[config.mk]
export PLATFORM = asap7
export DESIGN_NAME = base_endian_arb
export DESIGN_NICKNAME = d
export VERILOG_FILES = /design/src/rtl/base_endian_arb_pkg.sv /design/src/rtl/base_endian_szl.sv /design/src/rtl/base_endian_arb.sv
export SDC_FILE = /design/constraint.sdc
export NUM_CORES = 1
export LEC_CHECK = 0
export BUFFER_PORTS_ARGS = -buffer_cell BUFx2_ASAP7_75t_R
export CAP_MARGIN = 20
export CORE_ASPECT_RATIO = 0.5
export CORE_MARGIN = 2.5
export CORE_UTILIZATION = 30
export CORNER = BC
export DETAILED_ROUTE_END_ITERATION = 6
export SKIP_CTS_REPAIR_TIMING = 1
export SLEW_MARGIN = 20
export SYNTH_ARGS = -nofsm -noshare
export SYNTH_HDL_FRONTEND = slang
export SYNTH_SLANG_ARGS = --single-unit
[constraint.sdc]
# times in ps, capacitances in fF
create_clock -name clk -period 250 [get_ports clk]
set_clock_uncertainty 20 [all_clocks]
set_input_delay 12.5 -clock clk [delete_from_list [all_inputs] [get_ports clk]]
set_output_delay 12.5 -clock clk [all_outputs]
set_load 1 [all_outputs]
[src/rtl/base_endian_arb_pkg.sv]
// Shared definitions for the two-requester byte-swap arbiter.
package base_endian_arb_pkg;

    typedef enum logic [1:0] {
        ST_IDLE  = 2'd0,
        ST_LOCK0 = 2'd1,
        ST_LOCK1 = 2'd2
    } arb_state_t;

    localparam logic [1:0] FIFO_DEPTH = 2'd2;

endpackage

[src/rtl/base_endian_szl.sv]
// Static byte swapper: when szl is set, output byte k takes input byte bytes-1-k.
module base_endian_szl #(
    parameter bit szl   = 1'b1,
    parameter int bytes = 8
) (
    input  logic [0:8*bytes-1] i_d,
    output logic [0:8*bytes-1] o_d
);

    generate
        for (genvar gi = 0; gi < bytes; gi++) begin : g_byte
            if (szl) begin : g_swap
                assign o_d[8*gi +: 8] = i_d[8*(bytes-1-gi) +: 8];
            end else begin : g_pass
                assign o_d[8*gi +: 8] = i_d[8*gi +: 8];
            end
        end
    endgenerate

endmodule

[src/rtl/base_endian_arb.sv]
// Packet-granular round-robin arbiter feeding a shared byte-swap datapath
// into a 2-entry (main + skid) output buffer.
module base_endian_arb
    import base_endian_arb_pkg::*;
#(
    parameter int bytes = 8
) (
    input  logic               clk,
    input  logic               reset_n,
    input  logic               i0_v,
    output logic               i0_r,
    input  logic [0:8*bytes-1] i0_d,
    input  logic               i0_szl,
    input  logic               i0_e,
    input  logic               i1_v,
    output logic               i1_r,
    input  logic [0:8*bytes-1] i1_d,
    input  logic               i1_szl,
    input  logic               i1_e,
    output logic               o_v,
    input  logic               o_r,
    output logic [0:8*bytes-1] o_d,
    output logic               o_e,
    output logic               o_src
);

    localparam int W = 8*bytes;

    arb_state_t     r_state;
    arb_state_t     w_state_next;
    logic           r_rr;
    logic [1:0]     r_cnt;
    logic [0:W-1]   r_main_d;
    logic [0:W-1]   r_skid_d;
    logic           r_main_e;
    logic           r_skid_e;
    logic           r_main_src;
    logic           r_skid_src;

    logic           w_gnt0;
    logic           w_gnt1;
    logic           w_full;
    logic           w_acc0;
    logic           w_acc1;
    logic           w_push;
    logic           w_pop;
    logic           w_src;
    logic           w_sel_e;
    logic           w_sel_szl;
    logic [0:W-1]   w_sel_d;
    logic [0:W-1]   w_swp_d;
    logic [0:W-1]   w_push_d;

    // Ready depends only on lock state, valids and buffer occupancy, never on o_r.
    assign w_full = (r_cnt == FIFO_DEPTH);
    assign w_acc0 = i0_v & i0_r;
    assign w_acc1 = i1_v & i1_r;
    assign w_push = w_acc0 | w_acc1;
    assign w_src  = w_acc1;
    assign w_pop  = (r_cnt != 2'd0) & o_r;

    assign w_sel_d   = w_src ? i1_d   : i0_d;
    assign w_sel_szl = w_src ? i1_szl : i0_szl;
    assign w_sel_e   = w_src ? i1_e   : i0_e;

    base_endian_szl #(
        .szl   (1'b1),
        .bytes (bytes)
    ) u_szl (
        .i_d (w_sel_d),
        .o_d (w_swp_d)
    );

    assign w_push_d = w_sel_szl ? w_swp_d : w_sel_d;

    always_ff @(posedge clk) begin
        if (!reset_n) begin
            r_state <= ST_IDLE;
        end else begin
            r_state <= w_state_next;
        end
    end

    always_comb begin
        w_state_next = r_state;
        case (r_state)
            ST_IDLE: begin
                if (w_push && !w_sel_e) begin
                    w_state_next = w_src ? ST_LOCK1 : ST_LOCK0;
                end
            end
            ST_LOCK0: if (w_acc0 && i0_e) w_state_next = ST_IDLE;
            ST_LOCK1: if (w_acc1 && i1_e) w_state_next = ST_IDLE;
            default:  w_state_next = ST_IDLE;
        endcase
    end

    always_comb begin
        w_gnt0 = 1'b0;
        w_gnt1 = 1'b0;
        case (r_state)
            ST_IDLE: begin
                if (i0_v && i1_v) begin
                    w_gnt0 = r_rr;
                    w_gnt1 = ~r_rr;
                end else begin
                    w_gnt0 = i0_v;
                    w_gnt1 = i1_v;
                end
            end
            ST_LOCK0: w_gnt0 = 1'b1;
            ST_LOCK1: w_gnt1 = 1'b1;
            default: begin
                w_gnt0 = 1'b0;
                w_gnt1 = 1'b0;
            end
        endcase
        i0_r = w_gnt0 & ~w_full & reset_n;
        i1_r = w_gnt1 & ~w_full & reset_n;
    end

    always_ff @(posedge clk) begin
        if (!reset_n) begin
            r_rr <= 1'b1;
        end else if (w_push && (r_state == ST_IDLE)) begin
            r_rr <= w_src;
        end
    end

    // Main entry drives the outputs; the skid entry only fills when main is held.
    always_ff @(posedge clk) begin
        if (!reset_n) begin
            r_cnt      <= 2'd0;
            r_main_d   <= '0;
            r_main_e   <= 1'b0;
            r_main_src <= 1'b0;
            r_skid_d   <= '0;
            r_skid_e   <= 1'b0;
            r_skid_src <= 1'b0;
        end else begin
            if (w_push && ((r_cnt == 2'd0) || ((r_cnt == 2'd1) && w_pop))) begin
                r_main_d   <= w_push_d;
                r_main_e   <= w_sel_e;
                r_main_src <= w_src;
            end else if (w_push && (r_cnt == 2'd1)) begin
                r_skid_d   <= w_push_d;
                r_skid_e   <= w_sel_e;
                r_skid_src <= w_src;
            end else if (w_pop && (r_cnt == 2'd2)) begin
                r_main_d   <= r_skid_d;
                r_main_e   <= r_skid_e;
                r_main_src <= r_skid_src;
            end
            r_cnt <= r_cnt + {1'b0, w_push} - {1'b0, w_pop};
        end
    end

    assign o_v   = (r_cnt != 2'd0);
    assign o_d   = r_main_d;
    assign o_e   = r_main_e;
    assign o_src = r_main_src;

endmodule

[asap7_excerpts/config.mk]
# Some lines of asap7/config.mk
# The design's config.mk overrides what is set with ?=.
export DONT_USE_CELLS          = *x1p*_ASAP7* *xp*_ASAP7*
export DONT_USE_CELLS          += SDF* ICG*
export IO_PLACER_H             ?= M4
export IO_PLACER_V             ?= M5
export MIN_ROUTING_LAYER       ?= M2
export MIN_CLK_ROUTING_LAYER   ?= M4
export MAX_ROUTING_LAYER       ?= M7
[asap7_excerpts/tech.lef]
# Some lines of asap7/lef/asap7_tech_1x_201209.lef
LAYER M2
  TYPE ROUTING ;
  DIRECTION HORIZONTAL ;
  WIDTH 0.018 ;
  PITCH 0.045 0.036 ;
END M2
LAYER M3
  TYPE ROUTING ;
  DIRECTION VERTICAL ;
  PITCH 0.036 ;
  WIDTH 0.018 ;
END M3
LAYER M4
  TYPE ROUTING ;
  DIRECTION HORIZONTAL ;
  PITCH 0.048 ;
  WIDTH 0.024 ;
END M4
LAYER M5
  TYPE ROUTING ;
  DIRECTION VERTICAL ;
  PITCH 0.048 ;
  WIDTH 0.024 ;
END M5
LAYER M6
  TYPE ROUTING ;
  DIRECTION HORIZONTAL ;
  PITCH 0.064 ;
  WIDTH 0.032 ;
END M6
LAYER M7
  TYPE ROUTING ;
  DIRECTION VERTICAL ;
  PITCH 0.064 ;
  WIDTH 0.032 ;
  TYPE ROUTING ;
  DIRECTION VERTICAL ;
END M7
# Some lines of asap7/lef/asap7sc7p5t_28_R_1x_220121a.lef
SITE asap7sc7p5t
  CLASS CORE ;
  SIZE 0.054 BY 0.270 ;
END asap7sc7p5t
[asap7_excerpts/setRC.tcl]
# Some lines of asap7/setRC.tcl
# Resistance in kohm and capacitance in fF, per um of wire. Final timing uses extracted values instead.
set_layer_rc -layer M2 -resistance 4.62311E-02 -capacitance 1.84542E-01
set_layer_rc -layer M3 -resistance 3.63251E-02 -capacitance 1.53955E-01
set_layer_rc -layer M4 -resistance 2.03083E-02 -capacitance 1.89434E-01
set_layer_rc -layer M5 -resistance 1.93005E-02 -capacitance 1.71593E-01
set_layer_rc -layer M6 -resistance 1.18619E-02 -capacitance 1.76146E-01
set_layer_rc -layer M7 -resistance 1.25311E-02 -capacitance 1.47030E-01
set_wire_rc -signal -resistance 3.23151E-02 -capacitance 1.73323E-01
set_wire_rc -clock -resistance 5.13971E-02 -capacitance 1.44549E-01
[asap7_excerpts/cells.lib]
/* Excerpt of the cell library that the flow read, with its values unchanged. It holds, for a
   selection of cell families, the type with the most instances after synthesis of the first run.
   Some cells of the worst setup path after layout of the first run are included. Some of that
   path's arcs have their delay table, with only the index points near the path's slews and loads.
   Of an arc's conditions, only those that set its delay on the path are kept. All files have the
   units and conditions of the first. Other cells, attributes and tables are omitted. */
/* asap7/lib/NLDM/asap7sc7p5t_AO_RVT_FF_nldm_211120.lib.gz */
library (asap7sc7p5t_AO_RVT_FF_nldm_211120) {
  delay_model : table_lookup;
  capacitive_load_unit (1,ff);
  leakage_power_unit : "1pW";
  time_unit : "1ps";
  voltage_unit : "1V";
  input_threshold_pct_fall : 50;
  input_threshold_pct_rise : 50;
  nom_temperature : 0;
  nom_voltage : 0.77;
  output_threshold_pct_fall : 50;
  output_threshold_pct_rise : 50;
  slew_lower_threshold_pct_fall : 10;
  slew_lower_threshold_pct_rise : 10;
  slew_upper_threshold_pct_fall : 90;
  slew_upper_threshold_pct_rise : 90;
  operating_conditions (PVT_0P77V_0C) {
    process : 1;
    temperature : 0;
    voltage : 0.77;
  }
  lu_table_template (delay_template_7x7_x1) {
    variable_1 : input_net_transition;
    variable_2 : total_output_net_capacitance;
  }
  cell (AO21x1_ASAP7_75t_R) {
    area : 0.08748;
    leakage_power () {
      value : 82.0151;
    }
    pin (Y) {
      direction : output;
      function : "(A1 * A2) + (B)";
      timing () {
        related_pin : "B";
        timing_sense : positive_unate;
        timing_type : combinational;
        when : "(!A1 * A2)";
        cell_fall (delay_template_7x7_x1) {
          index_1 ("5, 10");
          index_2 ("0.72, 1.44");
          values ( \
            "14.9859, 17.1689", \
            "16.1007, 18.2854" \
          );
        }
      }
    }
    pin (A1) {
      direction : input;
      capacitance : 0.620008;
      rise_capacitance : 0.620008;
      fall_capacitance : 0.611597;
    }
    pin (A2) {
      direction : input;
      capacitance : 0.634173;
      rise_capacitance : 0.634173;
      fall_capacitance : 0.634001;
    }
    pin (B) {
      direction : input;
      capacitance : 0.634463;
      rise_capacitance : 0.626818;
      fall_capacitance : 0.634463;
    }
  }
  cell (AO221x2_ASAP7_75t_R) {
    area : 0.16038;
    pin (Y) {
      direction : output;
      function : "(A1 * A2) + (B1 * B2) + (C)";
      timing () {
        related_pin : "A2";
        timing_sense : positive_unate;
        timing_type : combinational;
        when : "(A1 * !B1 * !B2 * !C)";
        cell_rise (delay_template_7x7_x1) {
          index_1 ("20, 40, 80");
          index_2 ("5.76, 11.52, 23.04");
          values ( \
            "34.3122, 42.6713, 58.2406", \
            "37.9438, 46.3093, 61.8811", \
            "43.9541, 52.3405, 67.8951" \
          );
        }
      }
    }
    pin (A1) {
      direction : input;
      capacitance : 0.523944;
      rise_capacitance : 0.516695;
      fall_capacitance : 0.523944;
    }
    pin (A2) {
      direction : input;
      capacitance : 0.489429;
      rise_capacitance : 0.487333;
      fall_capacitance : 0.489429;
    }
    pin (B1) {
      direction : input;
      capacitance : 0.570629;
      rise_capacitance : 0.570541;
      fall_capacitance : 0.570629;
    }
    pin (B2) {
      direction : input;
      capacitance : 0.537131;
      rise_capacitance : 0.537131;
      fall_capacitance : 0.532441;
    }
    pin (C) {
      direction : input;
      capacitance : 0.533998;
      rise_capacitance : 0.526702;
      fall_capacitance : 0.533998;
    }
  }
}
/* asap7/lib/NLDM/asap7sc7p5t_INVBUF_RVT_FF_nldm_220122.lib.gz */
library (asap7sc7p5t_INVBUF_RVT_FF_nldm_211120) {
  lu_table_template (delay_template_7x7_x1) {
    variable_1 : input_net_transition;
    variable_2 : total_output_net_capacitance;
  }
  cell (BUFx2_ASAP7_75t_R) {
    area : 0.0729;
    pin (Y) {
      direction : output;
      function : "A";
      timing () {
        related_pin : "A";
        timing_sense : positive_unate;
        timing_type : combinational;
        cell_fall (delay_template_7x7_x1) {
          index_1 ("5, 10");
          index_2 ("1.44, 2.88, 5.76");
          values ( \
            "13.3951, 15.6055, 19.421", \
            "15.033, 17.2451, 21.0313" \
          );
        }
      }
    }
    pin (A) {
      direction : input;
      capacitance : 0.577042;
      rise_capacitance : 0.577042;
      fall_capacitance : 0.576706;
    }
  }
  cell (BUFx6f_ASAP7_75t_R) {
    area : 0.1458;
    pin (Y) {
      direction : output;
      function : "A";
      timing () {
        related_pin : "A";
        timing_sense : positive_unate;
        timing_type : combinational;
        cell_fall (delay_template_7x7_x1) {
          index_1 ("40, 80, 160");
          index_2 ("5.76, 11.52, 23.04, 46.08");
          values ( \
            "22.59, 25.426, 30.38, 39.6808", \
            "28.9333, 31.9833, 37.1106, 46.4456", \
            "37.8226, 41.1084, 46.4533, 55.8543" \
          );
        }
      }
    }
    pin (A) {
      direction : input;
      capacitance : 1.33316;
      rise_capacitance : 1.33316;
      fall_capacitance : 1.32962;
    }
  }
  cell (INVx1_ASAP7_75t_R) {
    area : 0.04374;
    leakage_power () {
      value : 32.6162;
    }
    pin (Y) {
      direction : output;
      function : "!A";
    }
    pin (A) {
      direction : input;
      capacitance : 0.683716;
      rise_capacitance : 0.683678;
      fall_capacitance : 0.683716;
    }
  }
}
/* asap7/lib/NLDM/asap7sc7p5t_OA_RVT_FF_nldm_211120.lib.gz */
library (asap7sc7p5t_OA_RVT_FF_nldm_211120) {
  lu_table_template (delay_template_7x7_x1) {
    variable_1 : input_net_transition;
    variable_2 : total_output_net_capacitance;
  }
  cell (OA211x2_ASAP7_75t_R) {
    area : 0.11664;
    leakage_power () {
      value : 109.87;
    }
    pin (Y) {
      direction : output;
      function : "(A1 * B * C) + (A2 * B * C)";
      timing () {
        related_pin : "A1";
        timing_sense : positive_unate;
        timing_type : combinational;
        cell_fall (delay_template_7x7_x1) {
          index_1 ("40, 80");
          index_2 ("1.44, 2.88");
          values ( \
            "29.6306, 32.4652", \
            "35.9326, 38.8888" \
          );
        }
      }
    }
    pin (A1) {
      direction : input;
      capacitance : 0.541166;
      rise_capacitance : 0.536639;
      fall_capacitance : 0.541166;
    }
    pin (A2) {
      direction : input;
      capacitance : 0.570419;
      rise_capacitance : 0.570067;
      fall_capacitance : 0.570419;
    }
    pin (B) {
      direction : input;
      capacitance : 0.437017;
      rise_capacitance : 0.437017;
      fall_capacitance : 0.430291;
    }
    pin (C) {
      direction : input;
      capacitance : 0.447261;
      rise_capacitance : 0.447261;
      fall_capacitance : 0.439142;
    }
  }
}
/* asap7/lib/NLDM/asap7sc7p5t_SIMPLE_RVT_FF_nldm_211120.lib.gz */
library (asap7sc7p5t_SIMPLE_RVT_FF_nldm_250407) {
  lu_table_template (delay_template_7x7) {
    variable_1 : input_net_transition;
    variable_2 : total_output_net_capacitance;
  }
  cell (NOR2x2_ASAP7_75t_R) {
    area : 0.1458;
    pin (Y) {
      direction : output;
      function : "(!A * !B)";
      timing () {
        related_pin : "B";
        timing_sense : negative_unate;
        timing_type : combinational;
        cell_fall (delay_template_7x7) {
          index_1 ("20, 40, 80");
          index_2 ("11.52, 23.04");
          values ( \
            "22.679, 36.2024", \
            "28.7236, 42.6161", \
            "37.358, 54.6758" \
          );
        }
      }
    }
    pin (A) {
      direction : input;
      capacitance : 2.10831;
      rise_capacitance : 2.03878;
      fall_capacitance : 2.10831;
    }
    pin (B) {
      direction : input;
      capacitance : 2.22658;
      rise_capacitance : 2.22658;
      fall_capacitance : 2.22236;
    }
  }
}
/* asap7/lib/NLDM/asap7sc7p5t_SEQ_RVT_FF_nldm_220123.lib */
library (asap7sc7p5t_SEQ_RVT_FF_nldm_220123) {
  lu_table_template (delay_template_7x7) {
    variable_1 : input_net_transition;
    variable_2 : total_output_net_capacitance;
  }
  cell (DFFHQNx1_ASAP7_75t_R) {
    area : 0.2916;
    leakage_power () {
      value : 150.698;
    }
    pin (QN) {
      direction : output;
      function : "IQN";
      timing () {
        related_pin : "CLK";
        timing_sense : non_unate;
        timing_type : rising_edge;
        cell_rise (delay_template_7x7) {
          index_1 ("10, 20");
          index_2 ("2.88, 5.76, 11.52");
          values ( \
            "44.0722, 53.2093, 69.1807", \
            "46.6707, 55.7888, 71.7458" \
          );
        }
      }
    }
    pin (CLK) {
      direction : input;
      capacitance : 0.52201;
      rise_capacitance : 0.517449;
      fall_capacitance : 0.52201;
    }
    pin (D) {
      direction : input;
      capacitance : 0.62135;
      rise_capacitance : 0.62135;
      fall_capacitance : 0.619256;
    }
    ff (IQN,IQNN) {
      clocked_on : "CLK";
      next_state : "!D";
    }
  }
}
# After elaboration in Yosys (flattened, before gate mapping)
# Cells that the tools add are included.
# word_totals
regBits,137
input_bits,137
# op_classes
addsub,2
eq_ne,8
n_mux,22
bitwise_logic,11
reduce_logical,18
# ops
operator,count
2-to-1 mux 64 bit,5
2-to-1 mux 1 bit,10
logical AND 1 bit,9
2-to-1 mux 2 bit,4
"!= test 2 bit, second input constant",4
bitwise AND 1 bit,7
case mux 2 bit (3 select lines),1
"== test 2 x 1 -> 1 bit, second input constant",2
"== test 2 bit, second input constant",2
logical NOT 2 bit,2
case mux 1 bit (2 select lines),2
AND reduction 2 bit,2
nonzero test 2 bit,2
inverter 1 bit,3
AND reduction 3 bit,1
adder 2 x 1 -> 2 bit,1
subtractor 2 x 1 -> 2 bit,1
logical NOT 1 bit,1
logical OR 1 bit,1
OR 1 bit,1

# Logic depth before layout (Yosys ltp)
# Gate-level depths: netlist of the first run.
# logic_depth
depth_word,11
mapped_depth,9

# Modules after synthesis
# A second synthesis of the first run with hierarchy kept.
# hier_totals
cells_unflattened,1176
area_unflattened_um2,137.256
# modules_own_cells
module,instances,cells_per_inst,area_each_um2,seq_area_each_um2
base_endian_arb,1,1112,132.591,39.949
base_endian_szl,1,64,4.666,0.000

# Least setup slack after synthesis of the first run
# No wires, ideal clock.
# synth_path
path_type,reg2reg
startpoint,register r_cnt[0]
endpoint,"register r_main_d, in the netlist o_d[30]"
setup_ps,15.2
arrival_time_ps,199.2
required_ps,214.8
slack_ps,15.6
path_stages_with_launch,8
path_buffers,2
period_less_slack_ps,234.4
cell_sequence,DFFHQNx1 > OR2x2 > BUFx2 > AND4x2 > NOR2x2 > BUFx2 > AOI22x1 > OA211x2
# synth_via
elab_chain_cells,9
word_cells_on_any_way,25
classes_between,eq/ne (3); mux (4); bitwise (9); reduce/logical (9)
# synth_rtl
element,line_no,rtl
start: declaration,base_endian_arb.sv:32,logic [1:0] r_cnt;
start signal: assignment,base_endian_arb.sv:154,"r_cnt <= r_cnt + {1'b0, w_push} - {1'b0, w_pop};"
== test 2 bit,"base_endian_arb.sv:55, base_endian_arb.sv:149",
inverter 1 bit,"base_endian_arb.sv:118, base_endian_arb.sv:119",
"bitwise AND 1 bit, on equally long branches (2 in a row)","base_endian_arb.sv:118, base_endian_arb.sv:119",
"bitwise AND 1 bit, on equally long branches","base_endian_arb.sv:56, base_endian_arb.sv:57",
OR 1 bit,base_endian_arb.sv:58,assign w_push = w_acc0 | w_acc1;
"logical AND 1 bit, on equally long branches","base_endian_arb.sv:141, base_endian_arb.sv:145",
!= test 2 bit (no source line) or nonzero test 2 bit (tied branches),n/a,
AND reduction 2 bit (no source line),n/a,
end signal: assignment,base_endian_arb.sv:142,r_main_d <= w_push_d;
end signal: assignment,base_endian_arb.sv:150,r_main_d <= r_skid_d;
end: declaration,base_endian_arb.sv:33,logic [0:W-1] r_main_d;
# Several ways; a longest one is shown, not always the timed one.
# A chain may end at the register's enable or synchronous reset.

# Final worst setup path of the first run
# layout_path
startpoint,register r_cnt[0]
endpoint,register r_skid_d[17] in the netlist's numbering
# layout_via
elab_chain_cells,9
word_cells_on_any_way,22
classes_between,eq/ne (2); mux (3); bitwise (10); reduce/logical (7)
# layout_rtl
element,line_no,rtl
== test 2 bit,base_endian_arb.sv:55,assign w_full = (r_cnt == FIFO_DEPTH);
inverter 1 bit,"base_endian_arb.sv:118, base_endian_arb.sv:119",
"bitwise AND 1 bit, on equally long branches (2 in a row)","base_endian_arb.sv:118, base_endian_arb.sv:119",
"bitwise AND 1 bit, on equally long branches","base_endian_arb.sv:56, base_endian_arb.sv:57",
OR 1 bit,base_endian_arb.sv:58,
logical AND 1 bit,base_endian_arb.sv:141,if (w_push && ((r_cnt == 2'd0) || ((r_cnt == 2'd1) && w_pop))) begin
inverter 1 bit (no source line),n/a,
AND reduction 2 bit (no source line),n/a,
end signal: assignment,base_endian_arb.sv:146,r_skid_d <= w_push_d;
end: declaration,base_endian_arb.sv:34,logic [0:W-1] r_skid_d;
# Several ways; a longest one is shown, not always the timed one.

# Use of the excerpt's cells after synthesis of the first run
# synth_cell_usage
lib_cell,count,area_um2
AO21x1,193,16.884
OA211x2,155,18.079
INVx1,140,6.124
DFFHQNx1,137,39.949
BUFx2,97,7.071
BUFx6f,4,0.583
AO221x2,1,0.160
NOR2x2,1,0.146
types not in the excerpt (23),354,34.525
all cells,1082,123.522

# Cell delays on the worst setup path of the routed design of the first run
# Loads are pin plus wire capacitance. Wire resistance can move a delay away from a plain table lookup.
# layout_path_start
path_type,reg2reg
launch_clock_arrival_ps,59.7
# layout_arcs
lib_cell,arc,edges,wire_delay_in_ps,input_transition_ps,load_cap_fF,cell_delay_ps,out_arrival_ps
DFFHQNx1,CLK to QN,rise to rise,0.0,10.0,5.68,52.8,112.5
AO221x2,A2 to Y,rise to rise,0.3,42.4,8.75,41.6,154.4
NOR2x2,B to Y,rise to fall,1.4,34.8,13.00,28.3,184.1
BUFx6f,A to Y,fall to fall,1.5,40.9,22.38,24.6,210.1
OA211x2,A1 to Y,fall to fall,12.3,45.4,0.62,28.9,251.3
BUFx2,A to Y,fall to fall,0.0,9.3,0.67,13.6,265.0
AO21x1,B to Y,fall to fall,0.0,5.1,0.81,15.2,280.3
# layout_capture
arrival_time_ps,280.3
required_ps,284.1
slack_ps,3.7

==> results of run 1 <==
==> power groups by stage <==
stage | Clock, mW | Combinational [mW] | Sequential (mW)
after floorplan | 0 | 0.470 | 0.994
after global placement | 0 | 0.649 | 1.00
after detailed placement | 0 | 0.653 | 1.00
after CTS | 1.22 | 0.657 | 0.979
after global routing | 1.25 | 0.790 | 0.981
final | 1.22 | 0.761 | 0.978
==> cell families (layout without fill, tap and decap cells) <==
kind of cell,Yosys count,after routing,share of synthesized area [%]
AND/OR/NAND/NOR,275,275,20.2
flip-flops,137,137,32.3
buffers and inverters,249,696,11.7
AO/OA/AOI/OAI,421,421,35.7
==> stage by stage <==
| stage | std cells | worst slack, ps | utilization (%) |
|---|---|---|---|
| 3_3_place_gp | 1352 | 12.6 | 34.6 |
| 6_report | 1660 | 3.74 | 41.5 |
| 4_1_cts | 1383 | 9.16 | 36.4 |
| 5_1_grt | 1660 | 1.66 | 41.5 |
| 3_5_place_dp | 1352 | 11.1 | 34.6 |
| 2_1_floorplan | 1082 | 15.6 | - |
==> cell type report <==
type	instances	share of cell area, %
Multi-Input combinational cell	696	41.5
Timing Repair Buffer	524	24.0
Sequential cell	137	24.0
Clock buffer	28	4.37
Inverter	141	3.71
Tap cell	131	2.29
Clock inverter	3	0.131
==> state kept, by name, indices dropped and copies added, names as in the netlist <==
signal,count
o_e,1
r_skid_src,1
r_state,2
r_skid_d,64
r_skid_e,1
o_src,1
o_d,64
r_cnt,2
r_rr,1
==> layer usage <==
layer | up-vias | track usage [%] | wire length (microns)
M3 | 991 | 14.2 | 2090
M7 | - | 0 | 4
M5 | 2 | 4.86 | 460
M1 | 4694 | - | -
M6 | 2 | 0 | 0
M2 | 6653 | 14.5 | 1410
M4 | 279 | 2.25 | 423
==> tightest hold or removal path, stage by stage <==
cell,delay [ps]
BUFx2,10
BUFx2,12
OR4x1,10
OA211x2,17
AO32x1,17
==> layout by cell type, fill, tap and decap left out, types with 18 or more instances in the layout <==
cell type | Yosys | final
BUFx3 | 5 | 22
AO32x1 | 34 | 34
AO21x1 | 193 | 193
AOI22x1 | 18 | 18
AND2x2 | 113 | 113
DFFHQNx1 | 137 | 137
BUFx6f | 4 | 20
BUFx2 | 97 | 484
OA211x2 | 155 | 155
NAND2x1 | 52 | 51
OR4x1 | 35 | 35
INVx1 | 140 | 140
OR3x1 | 48 | 47
==> how the worst max path moves through the flow <==
stage | startpoint | end | slack [ps] | depth (start not counted)
detailed placement | r_cnt[0] | o_d[44] | 11 | 6
floorplan | r_cnt[0] | o_d[30] | 16 | 7
CTS | r_cnt[0] | i1_r | 9 | 4
global placement | r_cnt[0] | o_d[41] | 13 | 6
finish | r_cnt[0] | r_skid_d[17] | 4 | 6
global route | r_state[1] | r_skid_d[11] | 2 | 7
==> results.sh, run 1 <==
export IMPL_status="complete, no violations"
export IMPL_placed_cell_area_sq_um=139
export IMPL_area_delta_synth_final_pct=34.9
export IMPL_clkPwrFrac_pct=41.1
export IMPL_rsz0062_at_grt="false"
export IMPL_num_rows=52
export IMPL_drv_slew=0
export IMPL_worstMarginPinSlew_ps=182
export IMPL_relSlewSlack_pct=43.2
export IMPL_critPathMaxFanout=32
export IMPL_p_comb_share_pct=25.8
export IMPL_antenna_left=0
export IMPL_cts_max_level=4
export IMPL_p_leak_nw=112
export IMPL_dr_total_vias=12621
export IMPL_ir_drop_uv=8990
export IMPL_track_usage_pct=7.27
export IMPL_crit_path_top_delay_cell="DFFHQNx1"
export IMPL_cp_end_kind="flip-flop"
export IMPL_multi_input_area_sq_um=69.2
export IMPL_path_delay_family="compound AO/OA/AOI/OAI gates"
export IMPL_grt_pass1_wl_microns=5900
export IMPL_holdCritStartpoint="i1_d[25]"
export IMPL_grt_max_degree=65
export IMPL_seqPwrFrac_pct=33.1
export IMPL_ys_ff_latch=137
export IMPL_final_hold_viol_count=0
export IMPL_nFillCells=1922
export IMPL_fin_crit_ps=246
export IMPL_netlist_area_leader_share_pct=32.3
export IMPL_hold_depth=5
export IMPL_final_area_sq_um=167
export IMPL_clock_latency_ps=60
export IMPL_swShare_pct=26.4
export IMPL_cap_violations=0
export IMPL_min_period_over_period_pct=98.5
export IMPL_worstSetupStartpointType="flip-flop"
export IMPL_max_stage_delay_ps=53
export IMPL_setup_viol=0
export IMPL_dieWidth_microns=33.7
export IMPL_cts_buffers_inserted=17
export IMPL_synth_warnings=1
export IMPL_postSynthCellCount=1082
export IMPL_port_buffers=205
export IMPL_die_area_sq_um=652
export IMPL_drive_above_1_share_pct=55.7
export IMPL_required_ps=284
export IMPL_initial_core_util_pct=30.7
export IMPL_cts_root_buf="BUFx8"
export IMPL_cellPowerDensity_nw_per_um2=17700
export IMPL_routed_wl_microns=4390
export IMPL_async_flop_share_pct=0
export IMPL_syn_cell_area_sq_um=124
export IMPL_routed_via_density=7.60
export IMPL_wl_per_cell_microns=2.64
export IMPL_syn_avg_cell_area_sq_um=0.114
export IMPL_drc=0
export IMPL_timing_rr_start="r_cnt[0]"
export IMPL_holdWs_ps=0.440
export IMPL_cp_arrival_ps=280
export IMPL_drtIter0Drc=279
export IMPL_synth_top_cells_by_count="193 x AO21x1, 155 x OA211x2, 140 x INVx1"
export IMPL_fin_nets=1654
export IMPL_syn_num_nets=1219
export IMPL_hold_path_end="r_skid_d[33]"
export IMPL_antenna_cells=0
export IMPL_ff2ff_path_depth=6
export IMPL_synth_most_common_cell="AO21x1"
export IMPL_rrSetupSlack_ps=4
export IMPL_coreArea_sq_um=402
export IMPL_crit_buf_inv=2
export IMPL_p_total_mw=2.95
export IMPL_crit_type="reg -> reg"
export IMPL_min_path_type="in -> reg"
export IMPL_ys_seq_area_share_pct=32.3
export IMPL_ff_latch_area_sq_um=39.9
export IMPL_internal_power_mw=2.17
export IMPL_ios=206
export IMPL_cts_path_max_buffers=2
export IMPL_firstDrtPassIters=4
export IMPL_cts_tree="built"
export IMPL_fmax_mhz=4060
export IMPL_grt_overflow_total=0
export IMPL_hpwl_microns=3100
export IMPL_synth_area_top_cells="DFFHQNx1 32%, OA211x2 15%, AO21x1 14%, AND2x2 8.0%, BUFx2 5.7%"
export IMPL_switchingPower_mw=0.781
export IMPL_grt_pass1_vias=10090
export IMPL_cts_sinks=137
export IMPL_place_congestion=0.574
export IMPL_synth_top_area_cell="DFFHQNx1"
export IMPL_cp_cell_sequence="AO221x2 > NOR2x2 > BUFx6f > OA211x2 > BUFx2 > AO21x1"
export IMPL_worstReg2RegEnd="r_skid_d[17]"
export IMPL_cts_reportedPaths_clkPinSlew_ps=10
export IMPL_setup_tns_ps=0
export IMPL_synth_main_ff_cell="DFFHQNx1"
export IMPL_synth_distinct_cells=31
export IMPL_die_h_microns=19.3
(Power assumes the default switching activity.)
==> run 2, diff against run 1 <==
--- a/config.mk
+++ b/config.mk
@@ -12,6 +12,7 @@
 export CORE_UTILIZATION = 30
 export CORNER = BC
 export DETAILED_ROUTE_END_ITERATION = 6
+export REMOVE_ABC_BUFFERS = 1
 export SKIP_CTS_REPAIR_TIMING = 1
 export SLEW_MARGIN = 20
 export SYNTH_ARGS = -nofsm -noshare
==> results.sh, run 2 (synthesized netlist as in run 1, its figures left out) <==
export IMPL_status="finished with violations"
export IMPL_failed_checks="negative hold slack"
export IMPL_cts_tree="built"
export IMPL_worstReg2RegEnd="r_skid_d[39]"
export IMPL_required_ps=284
export IMPL_fin_crit_ps=246
export IMPL_drive_above_1_share_pct=55.6
export IMPL_initial_core_util_pct=30.7
export IMPL_critPathMaxFanout=41
export IMPL_hold_path_end="r_state[0]"
export IMPL_ff2ff_path_depth=7
export IMPL_cts_sinks=137
export IMPL_die_area_sq_um=652
export IMPL_grt_pass1_vias=10295
export IMPL_antenna_left=0
export IMPL_min_path_type="in -> reg"
export IMPL_cts_buffers_inserted=17
export IMPL_min_period_over_period_pct=98.3
export IMPL_worstSetupStartpointType="flip-flop"
export IMPL_track_usage_pct=6.71
export IMPL_numPlacedInstances=1350
export IMPL_fmax_mhz=4070
export IMPL_firstDrtPassIters=4
export IMPL_cts_path_max_buffers=2
export IMPL_cts_reportedPaths_clkPinSlew_ps=10
export IMPL_cp_end_kind="flip-flop"
export IMPL_p_leak_nw=113
export IMPL_grt_max_degree=65
export IMPL_final_cell_mix="482 x BUFx2, 193 x AO21x1, 155 x OA211x2"
export IMPL_final_hold_viol_count=26
export IMPL_drtIter0Drc=170
export IMPL_cellPowerDensity_nw_per_um2=18500
export IMPL_wl_m2_microns=1200
export IMPL_nFillCells=1955
export IMPL_timing_rr_start="r_state[1]"
export IMPL_clock_latency_ps=59
export IMPL_drv_slew=0
export IMPL_antenna_cells=0
export IMPL_setup_viol=0
export IMPL_cts_root_buf="BUFx8"
export IMPL_routed_wl_microns=4040
export IMPL_hold_depth=4
export IMPL_hpwl_microns=2750
export IMPL_dr_total_vias=12344
export IMPL_crit_type="reg -> reg"
export IMPL_coreArea_sq_um=402
export IMPL_num_rows=52
export IMPL_grt_overflow_total=0
export IMPL_rrSetupSlack_ps=4
export IMPL_relSlewSlack_pct=54.7
export IMPL_stdcell_count=1658
export IMPL_cap_violations=0
export IMPL_worstMarginPinSlew_ps=145
export IMPL_port_buffers=205
export IMPL_layout_commonest_cell="BUFx2"
export IMPL_dr_wl_m4_microns=247
export IMPL_ir_drop_uv=9000
export IMPL_fin_nets=1652
export IMPL_die_h_microns=19.3
export IMPL_grt_pass1_wl_microns=5540
export IMPL_dieWidth_microns=33.7
export IMPL_cts_max_level=4
export IMPL_wl_per_cell_microns=2.44
export IMPL_cp_arrival_ps=280
export IMPL_holdCritStartpoint="reset_n"
export IMPL_area_delta_synth_final_pct=35.6
export IMPL_ios=206
export IMPL_drc=0
export IMPL_routed_wl_m3_microns=2160
export IMPL_rsz0062_at_grt="false"
export IMPL_routed_via_density=7.45
export IMPL_place_congestion=0.546
export IMPL_holdWs_ps=-19.2
==> run 2: cell types whose count changed in the layout (fill, tap and decap cells not counted) <==
cell and delta:
BUFx24 +4, BUFx12 -2, BUFx2 -2, BUFx4f -2, INVx3 +2, BUFx3 -1
BUFx6f -1
==> run 2: routing by layer <==
layer	vias to the layer above	share of wire, %	global-route usage [%]
M1	4690	-	-
M2	6565	30	11.9
M3	819	53	15.0
M4	270	6.1	1.17
M5	0	11	4.58
M6	0	0	0
M7	-	0	0
==> run 2: power breakdown <==
part	switching (mW)	total [mW]	internal, mW
registers	0.0401	0.974	0.934
logic	0.340	0.761	0.421
clock network	0.408	1.36	0.956
==> run 2: cell type report <==
cell class / count / area, sq um / share of cell area, %
clock buffers: 26 / 8.19 / 4.89
clock inverters: 5 / 0.365 / 0.218
inverters: 141 / 6.18 / 3.69
multi-input cells: 696 / 69.2 / 41.3
flip-flops and latches: 137 / 39.9 / 23.9
well taps: 131 / 3.82 / 2.28
repair buffers: 522 / 39.7 / 23.7
==> run 2: worst max-delay path, cell delays in order, from the launching register on <==
cell,delay [ps]
DFFHQNx1,42
AND2x4,19
AO221x2,31
BUFx6f,28
OR4x1,30
OA211x2,27
BUFx2,14
AO32x1,22
==> run 2: worst max-delay path by stage <==
| stage | from | to | slack, ps | depth (start not counted) |
|---|---|---|---|---|
| floorplan | r_state[0] | r_skid_d[30] | -322 | 4 |
| global placement | r_state[1] | o_d[48] | 20 | 6 |
| detailed placement | r_state[1] | o_d[34] | 18 | 6 |
| CTS | r_cnt[0] | i1_r | 11 | 5 |
| global route | r_state[1] | r_skid_d[39] | 1 | 7 |
| finish | r_state[1] | r_skid_d[39] | 4 | 7 |
==> run 2: metrics by stage <==
stage | utilization, % | area, sq um | setup WS (ps) | setup TNS [ps] | power (mW)
after floorplan | - | 115 | -322 | -42163 | 1.42
after global placement | 34.5 | 139 | 20.5 | 0 | 1.64
after detailed placement | 34.5 | 139 | 17.9 | 0 | 1.65
after CTS | 36.6 | 147 | 11.0 | 0 | 3.00
after global routing | 41.7 | 167 | 1.25 | 0 | 3.17
final | 41.7 | 167 | 4.26 | 0 | 3.10
==> run 3, diff against run 2 <==
--- a/config.mk
+++ b/config.mk
@@ -13,6 +13,7 @@
 export CORNER = BC
 export DETAILED_ROUTE_END_ITERATION = 6
 export REMOVE_ABC_BUFFERS = 1
+export SETUP_SLACK_MARGIN = 30.0
 export SKIP_CTS_REPAIR_TIMING = 1
 export SLEW_MARGIN = 20
 export SYNTH_ARGS = -nofsm -noshare
==> results.sh, run 3 (synthesized netlist as in run 1, its figures left out) <==
export IMPL_status="complete, no violations"
export IMPL_fin_nets=1679
export IMPL_cts_sinks=137
export IMPL_final_cell_mix="476 x BUFx2, 193 x AO21x1, 155 x OA211x2"
export IMPL_crit_type="reg -> reg"
export IMPL_min_path_type="in -> reg"
export IMPL_cts_buffers_inserted=17
export IMPL_firstDrtPassIters=4
export IMPL_cts_max_level=4
export IMPL_die_h_microns=19.3
export IMPL_initial_core_util_pct=30.7
export IMPL_worstSetupStartpointType="flip-flop"
export IMPL_worstMarginPinSlew_ps=131
export IMPL_drc=0
export IMPL_port_buffers=205
export IMPL_grt_pass1_vias=10295
export IMPL_clock_latency_ps=59
export IMPL_final_hold_viol_count=0
export IMPL_antenna_cells=0
export IMPL_cellPowerDensity_nw_per_um2=18300
export IMPL_dr_total_vias=12554
export IMPL_critPathMaxFanout=8
export IMPL_cts_tree="built"
export IMPL_holdWs_ps=0.481
export IMPL_area_delta_synth_final_pct=39.2
export IMPL_drive_above_1_share_pct=56.9
export IMPL_num_rows=52
export IMPL_grt_max_degree=65
export IMPL_cts_root_buf="BUFx8"
export IMPL_cts_reportedPaths_clkPinSlew_ps=10
export IMPL_ios=206
export IMPL_grt_overflow_total=0
export IMPL_p_leak_nw=118
export IMPL_antenna_left=0
export IMPL_drv_slew=0
export IMPL_dieWidth_microns=33.7
export IMPL_layout_commonest_cell="BUFx2"
export IMPL_min_period_over_period_pct=93.6
export IMPL_cp_arrival_ps=268
export IMPL_routed_via_density=7.45
export IMPL_fmax_mhz=4270
export IMPL_rsz0062_at_grt="true"
export IMPL_die_area_sq_um=652
export IMPL_cap_violations=0
export IMPL_numPlacedInstances=1350
export IMPL_stdcell_count=1685
export IMPL_relSlewSlack_pct=59.2
export IMPL_nFillCells=1937
export IMPL_coreArea_sq_um=402
export IMPL_routed_wl_microns=4220
export IMPL_cp_end_kind="flip-flop"
export IMPL_wl_per_cell_microns=2.50
export IMPL_track_usage_pct=6.71
export IMPL_hpwl_microns=2750
export IMPL_fin_crit_ps=234
export IMPL_cts_path_max_buffers=2
export IMPL_grt_pass1_wl_microns=5540
export IMPL_place_congestion=0.546
export IMPL_pre_cts_ws_ps=17.9
export IMPL_required_ps=284
export IMPL_setup_viol=0
export IMPL_drtIter0Drc=228
export IMPL_setup_slack_ps=16.0
export IMPL_ir_drop_uv=9090
run 3: changes by cell type in the layout (fill, tap and decap cells not counted), sizes merged:
cell   before  now
BUF       548  574
NAND2      52   53
run 3: area by class of cell:
type / count / area [sq um] / area share, %
inverters: 141 / 6.20 / 3.60
multi-input cells: 697 / 69.6 / 40.5
repair buffers: 548 / 43.8 / 25.5
clock inverters: 5 / 0.365 / 0.212
clock buffers: 26 / 8.19 / 4.77
flip-flops and latches: 137 / 39.9 / 23.2
well taps: 131 / 3.82 / 2.22
run 3: per-layer routing:
layer / track usage [%] / routed length, microns / vias to the layer above
M2: 11.9 / 1250 / 6707
M1: - / - / 4745
M6: 0 / 0 / 0
M3: 15.0 / 2230 / 838
M7: 0 / 0 / -
M5: 4.58 / 438 / 0
M4: 1.17 / 299 / 264
run 3: final timing paths:
| path | from | end | slack [ps] | depth (start not counted) |
|---|---|---|---|---|
| worst min register to register | r_skid_d[36] | r_skid_d[36] | 24 | 2 |
| worst max register to register | r_state[1] | r_skid_d[39] | 16 | 7 |
| worst min-delay path | i0_d[35] | r_skid_d[35] | 0.5 | 5 |
| worst max-delay path | r_state[1] | r_skid_d[39] | 16 | 7 |
run 3: stage by stage:
stage                     utilization (%)  instance area (sq um)  total power, mW  TNS, ps
after CTS                            36.6                    147             3.00        0
after global placement               34.5                    139             1.64        0
final                                42.8                    172             3.14        0
after floorplan                         -                    115             1.42   -42163
after global routing                 42.8                    172             3.21        0
after detailed placement             34.5                    139             1.65        0
run 3: worst max-delay path, cell delays in order, from the launching register on:
cell,delay (ps)
DFFHQNx1,42
AND2x4,18
AO221x2,28
BUFx6f,21
BUFx4f,19
OR4x1,26
OA211x2,29
AO32x1,23
run 3: power breakdown:
group / leakage [nW] / switching [mW] / total [mW] / internal (mW)
Clock: 8.53 / 0.409 / 1.37 / 0.957
Combinational: 87.4 / 0.352 / 0.801 / 0.449
Sequential: 22.3 / 0.0404 / 0.975 / 0.934
